### src/rtl/frida_pkg.sv
// Shared definitions for the FRIDA on-chip conversion sequencer.
// Contents:
//   - default widths for the ADC count, mux select and conversion counter
//   - the sequencer state enum
//   - the duration clamp (a programmed length of 0 runs as 1 cycle)
//   - the state-to-output decode used for the registered outputs
package frida_pkg;

  localparam int unsigned N_ADC_DEF = 16;
  localparam int unsigned SEL_W_DEF = 4;
  localparam int unsigned CNT_W_DEF = 16;

  // Shortest legal phase length, in clk cycles.
  localparam logic [7:0] DUR_MIN = 8'd1;

  typedef enum logic [2:0] {
    StIdle,
    StInit,
    StSamp,
    StCmp,
    StLogic,
    StDone
  } seq_state_e;

  // Output bit order: {busy, done, seq_logic, seq_cmp, seq_samp, seq_init}.
  localparam int unsigned OUT_W = 6;

  function automatic logic [OUT_W-1:0] state_outs(seq_state_e s);
    logic [OUT_W-1:0] o;
    case (s)
      StInit:  o = 6'b10_0001;
      StSamp:  o = 6'b10_0010;
      StCmp:   o = 6'b10_0100;
      StLogic: o = 6'b10_1000;
      StDone:  o = 6'b11_0000;
      default: o = 6'b00_0000;
    endcase
    return o;
  endfunction

  function automatic logic [7:0] clamp_dur(logic [7:0] v);
    return (v < DUR_MIN) ? DUR_MIN : v;
  endfunction

endpackage

### src/rtl/frida_rr_next.sv
// Round-robin index search over an enable mask (purely combinational).
// Ports:
//   mask  : enable bit per ADC
//   cur   : current mux select
//   incl  : 1 = search starts at cur, 0 = search starts just after cur
//   idx   : first enabled index found, wrapping past N_ADC-1 to 0 (cur when none)
//   found : at least one mask bit is set
// In strict mode the search covers offsets 1..N_ADC, so a lone enabled index
// equal to cur is found again and the select stays put.
module frida_rr_next
  import frida_pkg::*;
#(
  parameter int unsigned N_ADC = N_ADC_DEF,
  parameter int unsigned SEL_W = SEL_W_DEF
) (
  input  logic [N_ADC-1:0] mask,
  input  logic [SEL_W-1:0] cur,
  input  logic             incl,
  output logic [SEL_W-1:0] idx,
  output logic             found
);

  int               pos;
  logic [SEL_W-1:0] cand;

  always_comb begin
    idx   = cur;
    found = 1'b0;
    pos   = 0;
    cand  = '0;
    // Walk from the farthest offset down so the nearest hit is the last write.
    for (int k = int'(N_ADC) - 1; k >= 0; k--) begin
      pos  = (int'(cur) + k + (incl ? 0 : 1)) % int'(N_ADC);
      cand = pos[SEL_W-1:0];
      if (mask[cand]) begin
        idx   = cand;
        found = 1'b1;
      end
    end
  end

endmodule

### src/rtl/frida_seq_ctrl.sv
// FRIDA conversion sequencer: drives the INIT/SAMP/CMP/LOGIC phase lines of the
// SAR ADC array from programmed durations and steps the comparator mux select
// round-robin over the enabled ADCs.
// Ports:
//   clk, rst           : clock, asynchronous active-high reset
//   start              : begin a conversion (sampled in IDLE only)
//   abort              : return to IDLE on the next edge, no completion
//   cfg_continuous     : loop conversions back-to-back (sampled in DONE)
//   cfg_adc_en         : round-robin enable mask (read live at each mux update)
//   cfg_t_*            : phase lengths in clk cycles (0 runs as 1)
//   cfg_n_bits         : CMP/LOGIC pairs per conversion (0 runs as 1)
//   seq_init..seq_logic: registered, mutually exclusive phase lines
//   mux_sel            : registered comparator mux select
//   busy, done         : not-IDLE flag, one-cycle completion pulse
//   conv_cnt           : completed conversions, wrapping
module frida_seq_ctrl
  import frida_pkg::*;
#(
  parameter int unsigned N_ADC = N_ADC_DEF,
  parameter int unsigned SEL_W = SEL_W_DEF,
  parameter int unsigned CNT_W = CNT_W_DEF
) (
  input  logic             clk,
  input  logic             rst,
  input  logic             start,
  input  logic             abort,
  input  logic             cfg_continuous,
  input  logic [N_ADC-1:0] cfg_adc_en,
  input  logic [3:0]       cfg_t_init,
  input  logic [7:0]       cfg_t_samp,
  input  logic [3:0]       cfg_t_cmp,
  input  logic [3:0]       cfg_t_logic,
  input  logic [3:0]       cfg_n_bits,
  output logic             seq_init,
  output logic             seq_samp,
  output logic             seq_cmp,
  output logic             seq_logic,
  output logic [SEL_W-1:0] mux_sel,
  output logic             busy,
  output logic             done,
  output logic [CNT_W-1:0] conv_cnt
);

  seq_state_e       state_q;
  logic [OUT_W-1:0] outs_q;
  logic [7:0]       dur_q;
  logic [3:0]       bit_q;
  logic [SEL_W-1:0] mux_q;
  logic [CNT_W-1:0] cnt_q;

  // Durations captured at INIT entry; INIT itself loads straight from cfg.
  logic [7:0]       sh_samp_q;
  logic [3:0]       sh_cmp_q;
  logic [3:0]       sh_logic_q;
  logic [3:0]       sh_n_q;

  // Down-counter reload values (clamped length minus one).
  logic [7:0]       init_ld, samp_ld, cmp_ld, logic_ld, bits_ld;

  assign init_ld  = clamp_dur({4'b0000, cfg_t_init}) - 8'd1;
  assign samp_ld  = clamp_dur(sh_samp_q) - 8'd1;
  assign cmp_ld   = clamp_dur({4'b0000, sh_cmp_q}) - 8'd1;
  assign logic_ld = clamp_dur({4'b0000, sh_logic_q}) - 8'd1;
  assign bits_ld  = clamp_dur({4'b0000, sh_n_q}) - 8'd1;

  logic             any_en;
  logic             rr_incl;
  logic [SEL_W-1:0] rr_idx;
  logic             rr_found;

  assign any_en  = |cfg_adc_en;
  // Inclusive search when leaving IDLE, strict search when leaving DONE.
  assign rr_incl = (state_q == StIdle);

  frida_rr_next #(
    .N_ADC (N_ADC),
    .SEL_W (SEL_W)
  ) u_rr_next (
    .mask  (cfg_adc_en),
    .cur   (mux_q),
    .incl  (rr_incl),
    .idx   (rr_idx),
    .found (rr_found)
  );

  always_ff @(posedge clk or posedge rst) begin
    if (rst) begin
      state_q    <= StIdle;
      outs_q     <= '0;
      dur_q      <= '0;
      bit_q      <= '0;
      mux_q      <= '0;
      cnt_q      <= '0;
      sh_samp_q  <= '0;
      sh_cmp_q   <= '0;
      sh_logic_q <= '0;
      sh_n_q     <= '0;
    end else if (abort) begin
      state_q <= StIdle;
      outs_q  <= state_outs(StIdle);
    end else begin
      case (state_q)
        StIdle: begin
          if (start && any_en) begin
            state_q    <= StInit;
            outs_q     <= state_outs(StInit);
            dur_q      <= init_ld;
            mux_q      <= rr_idx;
            sh_samp_q  <= cfg_t_samp;
            sh_cmp_q   <= cfg_t_cmp;
            sh_logic_q <= cfg_t_logic;
            sh_n_q     <= cfg_n_bits;
          end
        end
        StInit: begin
          if (dur_q == 8'd0) begin
            state_q <= StSamp;
            outs_q  <= state_outs(StSamp);
            dur_q   <= samp_ld;
          end else begin
            dur_q <= dur_q - 8'd1;
          end
        end
        StSamp: begin
          if (dur_q == 8'd0) begin
            state_q <= StCmp;
            outs_q  <= state_outs(StCmp);
            dur_q   <= cmp_ld;
            bit_q   <= bits_ld[3:0];
          end else begin
            dur_q <= dur_q - 8'd1;
          end
        end
        StCmp: begin
          if (dur_q == 8'd0) begin
            state_q <= StLogic;
            outs_q  <= state_outs(StLogic);
            dur_q   <= logic_ld;
          end else begin
            dur_q <= dur_q - 8'd1;
          end
        end
        StLogic: begin
          if (dur_q != 8'd0) begin
            dur_q <= dur_q - 8'd1;
          end else if (bit_q != 4'd0) begin
            state_q <= StCmp;
            outs_q  <= state_outs(StCmp);
            dur_q   <= cmp_ld;
            bit_q   <= bit_q - 4'd1;
          end else begin
            // Count on DONE entry so conv_cnt moves in the same cycle done is high.
            state_q <= StDone;
            outs_q  <= state_outs(StDone);
            cnt_q   <= cnt_q + {{(CNT_W-1){1'b0}}, 1'b1};
          end
        end
        StDone: begin
          if (rr_found) begin
            mux_q <= rr_idx;
          end
          if (cfg_continuous && any_en) begin
            state_q    <= StInit;
            outs_q     <= state_outs(StInit);
            dur_q      <= init_ld;
            sh_samp_q  <= cfg_t_samp;
            sh_cmp_q   <= cfg_t_cmp;
            sh_logic_q <= cfg_t_logic;
            sh_n_q     <= cfg_n_bits;
          end else begin
            state_q <= StIdle;
            outs_q  <= state_outs(StIdle);
          end
        end
        default: begin
          state_q <= StIdle;
          outs_q  <= state_outs(StIdle);
        end
      endcase
    end
  end

  assign seq_init  = outs_q[0];
  assign seq_samp  = outs_q[1];
  assign seq_cmp   = outs_q[2];
  assign seq_logic = outs_q[3];
  assign done      = outs_q[4];
  assign busy      = outs_q[5];
  assign mux_sel   = mux_q;
  assign conv_cnt  = cnt_q;

endmodule

### config.mk
export PLATFORM = asap7
export DESIGN_NAME = frida_seq_ctrl
export DESIGN_NICKNAME = d
export VERILOG_FILES = /design/src/rtl/frida_pkg.sv /design/src/rtl/frida_rr_next.sv /design/src/rtl/frida_seq_ctrl.sv
export SDC_FILE = /design/constraint.sdc
export NUM_CORES = 1
export LEC_CHECK = 0
export BUFFER_PORTS_ARGS = -buffer_cell BUFx4_ASAP7_75t_R
export CAP_MARGIN = 15
export CORE_UTILIZATION = 41
export CORNER = TC
export CTS_BUF_LIST = BUFx8_ASAP7_75t_R BUFx16f_ASAP7_75t_R
export CTS_CLUSTER_SIZE = 14
export DETAILED_ROUTE_END_ITERATION = 8
export PLACE_DENSITY = 0.68
export SYNTH_ARGS = -nofsm -noshare
export SYNTH_HDL_FRONTEND = slang
export SYNTH_SLANG_ARGS = --single-unit
### constraint.sdc
# times in ps, capacitances in fF
create_clock -name clk -period 720 [get_ports clk]
set_clock_uncertainty 5 [all_clocks]
set_input_delay 108 -clock clk [delete_from_list [all_inputs] [get_ports clk]]
set_output_delay 108 -clock clk [all_outputs]
set_load 0.5 [all_outputs]
==> metrics.md, run 1 <==
| Metric | Value |
|---|---|
| Fmax | between 1500 and 2000 MHz |
| M3 Use GR | 0.181 |
| M4 Use GR | 0.0164 |
| Worst-margin pin slew | 202 ps |
| Slew margin rel. | 0.370 |
| Grt ovf | 0 |
| Max Slew Vio Count | 0 |
| Die area | between 200 and 300 um2 |
| Dpl ws | approximately 120 ps |
| Endpoints failing setup | 0 |
| Maximum fanout along the worst path | 25 |
| Largest area contributor in the netlist | DFFASRHQNx1 |
| Syn Inst Count | roughly 780 |
| Clk slew on worst S/H paths | 16 ps |
| Post-synth design cell area | around 96 um2 |
| CP Class | reg2reg |
| First-pass GRT wire length | 3430 um |
| Area growth, synth to finish | 13.7% |
| Core area | around 230 um2 |
| Setup repair bufs after CTS | 0 |
| H-tree depth | 3 |
| Sequential share of the synthesized area | 0.242 |
| Asr flop ratio synth | 1.00 |
| Site row count | 56 |
| Avg Inst Size Synth | 0.122 um2 |
| Ys Warns | 1 |
| Min-delay worst type | reg2reg |
| CTS Root Cell | BUFx8 |
| Crit path max-delay cell type | DFFASRHQNx1 |
| M2 GRT Util | 0.206 |
| Vias in the first global route | approximately 6800 |
| Max-cap viol count | 0 |
| Final Hold Fails | 0 |
| # DRC | 0 |
| Antenna viol nets, final | 0 |
| Max incr delay on CP | approximately 120 ps |
| GR peak layer | M2 |
| Crit path DAT | between 600 and 700 ps |
| Worst setup margin | 109 ps |
| Worst skew pair latency | 54 ps |
| Via/cell ratio | 7.86 |
| Share of cells above drive strength 1 | 0.349 |
| Gr usage total | 0.0870 |
| I/O Buffers | 70 |
| # resized after CTS | 0 |
| Number of DRC markers in iteration 0 | 190 |
| Chip height | between 15 and 20 um |
| CTS tree | built |
| Synth Flop Type | DFFASRHQNx1 |
| Critical Path End Type | register |
| Num CTS Buffers | 9 |
| Setup tns final | 0 ps |
| Diode count | 0 |
| Initial Util | 0.415 |
| IO Pins | 71 |
| CTS Sinks | 61 |
| Unrepaired setup endpoints after global routing | no |
| Pin count of the biggest net entering global routing | 62 |
| Cell variety after synth | 39 |
| Detailed Route WL | approximately 2200 um |
| Synth Register Bits | 61 |
| Synth area leaders | DFFASRHQNx1 (24%), OA21x2 (7.5%), XNOR2x2 (6.9%), AND3x1 (6.0%), OR3x1 (5.5%) |
| Detailed Routing Iterations Pass 1 | 4 |
| Routed wl M3 | between 1000 and 1500 um |
| Routed M4 length | roughly 190 um |
| Avg WL per Cell | about 2.2 um |
| Die X | 17.3 um |
| Hold bufs inserted after CTS | 0 |
| Critical-path cell list | BUFx6f > AND3x1 > BUFx3 > AO31x2 > OR4x1 > OA211x2 > AO21x1 > OAI21x1 > OA21x2 > OA211x2 > OA31x2 > XNOR2x2 > AND2x2 > XNOR2x2 |
| Wl on M2 | roughly 830 um |
| Critical Path Source Type | register |
| Ratio of final minimum period to clock period | 0.848 |
| Post-DP HPWL | ~1700 um |
| Nets | about 930 |
| Min Clock Period, post-route | around 610 ps |
| Clock Path Buffers | 2 |
| Final Wtd Congestion | around 0.6 |
| Worst path required time | between 700 and 800 ps |
| DR vias | 7910 |
| Status | complete, no violations |
| Share of the synthesized area in the top cell type | 0.242 |
-- synthesized netlist by cell type (3+ instances only) --
cell type    count
AND2x2          25
AND3x1          65
AND4x1           8
AND5x1          22
AO21x1          48
AO221x1          3
AO31x2          17
AO32x1           7
AOI211x1         3
AOI21x1         17
AOI22x1          5
BUFx2           41
DFFASRHQNx1     61
INVx1           68
NAND2x1         57
NOR2x1          25
NOR3x1           4
OA211x2         36
OA21x2          70
OAI21x1         22
OAI22x1          4
OR2x2           18
OR3x1           60
OR4x1           24
OR5x1           15
XNOR2x2         41
-- path summary, 6_finish.rpt --
kind | from | slack, ps | cells after the start | endpoint
max in group asynchronous | rst | 553 | 3 | dur_q[2]
min reg2reg | bit_q[3] | 58 | 1 | bit_q[3]
max reg2reg | state_q[2] | 109 | 14 | mux_sel[0]
min in group asynchronous | rst | 101 | 3 | conv_cnt[5]
max | state_q[2] | 109 | 14 | mux_sel[0]
min | bit_q[3] | 58 | 1 | bit_q[3]
-- layout make-up --
cell class / count / area (um2)
Clock buffer: 10 / 1.75
Clock inverter: 6 / 0.569
Fill cell: 1223 / 122
Inverter: 68 / 2.99
Multi-Input combinational cell: 609 / 66.2
Sequential cell: 61 / 23.1
Tap cell: 112 / 3.27
Tie cell: 61 / 2.67
Timing Repair Buffer: 79 / 7.99
-- state kept, by name, summed over array words and instances, names as in the netlist --
| register | cells |
|---|---|
| conv_cnt | 16 |
| dur_q | 8 |
| sh_samp_q | 8 |
| outs_q | 6 |
| bit_q | 4 |
| mux_sel | 4 |
| sh_cmp_q | 4 |
| sh_logic_q | 4 |
| sh_n_q | 4 |
| state_q | 3 |
-- worst max-delay path, delay by kind of cell, from the launching register on --
| family | cells | cell delay (ps) |
|---|---|---|
| and+or+nand+nor | 3 | 79 |
| buffers and inverters | 2 | 90 |
| DFF | 1 | 117 |
| xor gates and xnor gates | 2 | 62 |
| AOI/OAI and AO/OA | 7 | 233 |
-- cells by family after synthesis --
family                    after synthesis  share of synthesized area
AOI/OAI and AO/OA                     238                      0.296
xor gates and xnor gates               44                     0.0740
buffers and inverters                 111                     0.0643
DFF                                    61                      0.242
other                                   1                   0.000458
and+or+nand+nor                       327                      0.323
-- cell usage in the layout, fill, tap and decap left out, types with 24 or more instances in the layout --
cell and n:
BUFx4 70, OA211x2 36, INVx1 67, NOR2x1 25, OR3x1 60, AND3x1 65
AO21x1 48, NAND2x1 57, OR4x1 24, OA21x2 70, DFFASRHQNx1 61, AND2x2 25
TIEHIx1 61, XNOR2x2 41
-- through the flow --
step	instance area, um2	utilization	hold slack (ps)	cells
2_1_floorplan	98.1	-	55.3	842
6_report	109	0.472	58.5	1006
4_1_cts	109	0.472	58.4	1006
5_1_grt	109	0.472	60.6	1006
3_5_place_dp	106	0.461	58.8	990
3_3_place_gp	106	0.461	57.7	990
-- layer usage --
layer  vias up  share of wire
M1        3027              -
M2        4359           0.38
M3         469           0.51
M4          55          0.084
M5           0          0.024
M6           0              0
M7           -              0
Power of run 1 is left out: the tool's default activity adds up to more than one toggle a clock period on the data nets, which glitch-free logic cannot reach.
==> run 2, diff against run 1 <==
clock period = 636 ps   (was 720 ps; I/O delays follow)
==> metrics.md, run 2 (synthesis gave the netlist of run 1 again) <==
| Metric | Value |
|---|---|
| Fill cell total of the finished layout | approximately 1200 |
| Critical Path Source Type | register |
| Critical Path End Type | register |
| Routed M4 length | between 150 and 200 um |
| Reg-to-reg critical path startpoint | dur_q[0] |
| CTS Sinks | 61 |
| Critical-path cell list | AND3x1 > AND2x2 > AND4x1 > NAND2x1 > OR3x1 > OR4x1 > OR3x1 > OR4x1 > OR3x1 > OR4x1 > OR3x1 > XNOR2x1 |
| Final Wtd Congestion | 0.637 |
| End of the critical path | conv_cnt[15] |
| Endpoints failing setup | 0 |
| Max incr delay on CP | between 70 and 80 ps |
| Routed wl M3 | approximately 1100 um |
| Area growth, synth to finish | 14.7% |
| CTS tree | built |
| Worst path required time | approximately 670 ps |
| Final Hold Fails | 0 |
| CP Class | reg2reg |
| Ratio of final minimum period to clock period | 0.910 |
| CTS Root Cell | BUFx8 |
| H-tree depth | 3 |
| Share of cells above drive strength 1 | 0.355 |
| Detailed Route WL | roughly 2200 um |
| Vias in the first global route | 6991 |
| Most frequent cells in the layout | OA21x2 (70), BUFx4 (70), INVx1 (67) |
| Antenna viol nets, final | 0 |
| Chip height | between 15 and 20 um |
| Origin of the worst min-delay path | bit_q[3] |
| Avg WL per Cell | around 2.2 um |
| Diode count | 0 |
| Via/cell ratio | 7.67 |
| Setup repair bufs after CTS | 0 |
| First-pass GRT wire length | 3470 um |
| Num CTS Buffers | 9 |
| Initial Util | 0.415 |
| Clk slew on worst S/H paths | between 15 and 20 ps |
| Maximum fanout along the worst path | 6 |
| Wl on M2 | between 800 and 900 um |
| # resized after CTS | 0 |
| Core area | roughly 230 um2 |
| Site row count | 56 |
| Max-cap viol count | 0 |
| Max reg flops | 16 |
| Status | complete, no violations |
| Top sig layer | M5 |
| Slew margin rel. | 0.417 |
| Hold bufs inserted after CTS | 0 |
| Number of DRC markers in iteration 0 | between 200 and 250 |
| Grt ovf | 0 |
| Crit path max-delay cell type | DFFASRHQNx1 |
| Flop-to-flop setup slack | 57 ps |
| Worst-margin pin slew | around 190 ps |
| Crit Reg-Reg Endpoint | conv_cnt[15] |
| Gr usage total | 0.0882 |
| Crit path DAT | approximately 610 ps |
| IO Pins | 71 |
| Most used cell along the critical path | OR3x1 |
| Die area | between 200 and 300 um2 |
| CP Launch Point | dur_q[0] |
| I/O Buffers | 70 |
| Post-DP HPWL | around 1700 um |
| Min-delay worst type | reg2reg |
| # DRC | 0 |
| Detailed Routing Iterations Pass 1 | 4 |
| CP Depth | 12 |
| Unrepaired setup endpoints after global routing | no |
| Pin count of the biggest net entering global routing | between 60 and 70 |
| Fmax | around 1700 MHz |
| Nets | ~940 |
| Worst skew pair latency | roughly 54 ps |
| Max Slew Vio Count | 0 |
| Setup tns final | 0 ps |
| WP buf/inv | 0 |
| CP top delay family | simple AND/OR/NAND/NOR gates |
| Min Clock Period, post-route | between 500 and 600 ps |
| Die X | approximately 17 um |
| DR vias | 7774 |
| Reg2reg path depth | 12 |
| Clock Path Buffers | 2 |
run 2: final cells by class:
cell class	instances	area, um2	area share
multi-input cells	609	66.2	0.605
inverters	68	2.99	0.0273
clock inverters	6	0.758	0.00692
tie cells	61	2.67	0.0244
well taps	112	3.27	0.0298
flip-flops and latches	61	23.1	0.211
clock buffers	10	1.75	0.0160
repair buffers	87	8.75	0.0799
run 2: routing by layer:
metal  track usage  vias up
M3           0.182      413
M4          0.0186       61
M1               -     3042
M5          0.0221        0
M2           0.206     4258
M6               0        0
M7               0        -
run 2: stage by stage:
stage	cell area (um2)	hold WS, ps	utilization	cells	setup WS, ps
final	110	58.3	0.476	1014	57.0
after global routing	110	61.4	0.476	1014	42.4
after CTS	110	58.6	0.476	1014	59.9
after detailed placement	107	59.0	0.465	998	57.3
after global placement	107	58.5	0.465	998	65.2
after floorplan	98.1	55.3	-	842	87.8
run 2: worst min path at each step:
stage	to	slack [ps]	cells past startpoint
floorplan	bit_q[3]	55	1
global placement	bit_q[3]	58	1
detailed placement	bit_q[3]	59	1
CTS	bit_q[3]	59	1
global route	dur_q[2]	61	1
finish	bit_q[3]	58	1
Power of run 2 is left out for the same reason.
==> run 3, diff against run 2 <==
CORE_UTILIZATION = 45   (was 41)
PLACE_DENSITY = 0.72   (was 0.68)
==> metrics.md, run 3 (synthesis gave the netlist of run 1 again) <==
| Metric | Value |
|---|---|
| CP top delay family | simple AND/OR/NAND/NOR gates |
| Critical Path Source Type | register |
| M4 Use GR | 0.0151 |
| Worst skew pair latency | 54 ps |
| Unrepaired setup endpoints after global routing | no |
| Fill cell total of the finished layout | 1139 |
| CTS tree | built |
| CTS Root Cell | BUFx8 |
| Final Wtd Congestion | 0.645 |
| Maximum fanout along the worst path | 6 |
| Post-DP HPWL | approximately 1700 um |
| Max incr delay on CP | between 70 and 80 ps |
| Max reg flops | 16 |
| H-tree depth | 3 |
| Slew margin rel. | 0.419 |
| Num CTS Buffers | 9 |
| Area growth, synth to finish | 14.3% |
| Avg WL per Cell | 2.13 um |
| Setup repair bufs after CTS | 0 |
| # resized after CTS | 0 |
| IO Pins | 71 |
| Fmax | around 1700 MHz |
| Placed Area | between 100 and 150 um2 |
| Share of cells above drive strength 1 | 0.354 |
| Critical-path cell list | AND3x1 > AND2x2 > AND4x1 > NAND2x1 > OR3x1 > OR4x1 > OR3x1 > OR4x1 > OR3x1 > OR4x1 > OR3x1 > XNOR2x1 |
| Diode count | 0 |
| DR vias | 7870 |
| Placed cell count | roughly 990 |
| Initial Util | 0.459 |
| Min-delay worst type | reg2reg |
| Vias in the first global route | between 7000 and 8000 |
| Crit path DAT | just over 600 ps |
| # DRC | 0 |
| CTS Sinks | just over 60 |
| Crit path max-delay cell type | DFFASRHQNx1 |
| Nets | ~940 |
| Hold bufs inserted after CTS | 0 |
| Non-Filler Instances | 1007 |
| Flop-to-flop setup slack | between 50 and 60 ps |
| Most frequent cells in the layout | OA21x2 (70), BUFx4 (70), INVx1 (67) |
| Endpoints failing setup | 0 |
| I/O Buffers | 70 |
| Grt ovf | 0 |
| M2 GRT Util | 0.213 |
| Critical Path End Type | register |
| Post-layout instance area | around 110 um2 |
| WP buf/inv | 0 |
| Status | complete, no violations |
| Detailed Routing Iterations Pass 1 | 4 |
| Clk slew on worst S/H paths | 15 ps |
| Number of DRC markers in iteration 0 | around 190 |
| Core area | just over 200 um2 |
| Die X | between 15 and 20 um |
| Gr usage total | 0.0928 |
| Die area | ~270 um2 |
| Max-cap viol count | 0 |
| Clock Path Buffers | 2 |
| Antenna viol nets, final | 0 |
| Setup tns final | 0 ps |
| Ratio of final minimum period to clock period | 0.909 |
| Detailed Route WL | around 2100 um |
| GR peak layer | M2 |
| Final Hold Fails | 0 |
| Max Slew Vio Count | 0 |
| Worst-margin pin slew | 186 ps |
| CP Class | reg2reg |
| Chip height | roughly 17 um |
| Via/cell ratio | a little under 8 |
| First-pass GRT wire length | 3420 um |
| Worst path required time | roughly 670 ps |
| Site row count | between 50 and 60 |
| Most used cell along the critical path | OR3x1 |
| Min Clock Period, post-route | 578 ps |
| Pin count of the biggest net entering global routing | 62 |
| M3 Use GR | 0.196 |
[run 3: routing by layer]
metal,routed length (um),up-vias
M1,-,3040
M2,810,4325
M7,0,-
M3,1100,448
M6,0,0
M4,167,57
M5,67,0
[run 3: through the flow]
| step | hold slack (ps) | util | setup WS [ps] |
|---|---|---|---|
| finish | 59.2 | 0.525 | 57.8 |
| global route | 62.1 | 0.525 | 42.2 |
| CTS | 59.0 | 0.525 | 59.1 |
| detailed placement | 59.3 | 0.513 | 57.0 |
| global placement | 58.6 | 0.513 | 66.0 |
| floorplan | 55.3 | - | 87.8 |
[run 3: final timing paths]
path                            startpoint            to  depth (start not counted)
worst min register to register    bit_q[3]      bit_q[3]                          1
worst min-delay path              bit_q[3]      bit_q[3]                          1
max in group asynchronous              rst      dur_q[0]                          3
worst max register to register    dur_q[0]  conv_cnt[15]                         12
worst max-delay path              dur_q[0]  conv_cnt[15]                         12
min in group asynchronous              rst  conv_cnt[14]                          3
[run 3: worst register-to-register path, stage delays in order, from the launching register on]
cell and delay (ps):
DFFASRHQNx1 74, AND3x1 36, AND2x2 29, AND4x1 45, NAND2x1 25, OR3x1 46, OR4x1 51, OR3x1 45
OR4x1 52, OR3x1 46, OR4x1 52, OR3x1 39, XNOR2x1 14
[run 3: area by class of cell]
class                           instances  area [um2]  area share
Clock buffer                           10        1.75      0.0160
Tie cell                               61        2.67      0.0244
Inverter                               68        2.99      0.0274
Clock inverter                          6       0.758     0.00694
Sequential cell                        61        23.1       0.212
Multi-Input combinational cell        609        66.2       0.606
Tap cell                              106        3.09      0.0283
Timing Repair Buffer                   86        8.60      0.0788
Power of run 3 is left out for the same reason.
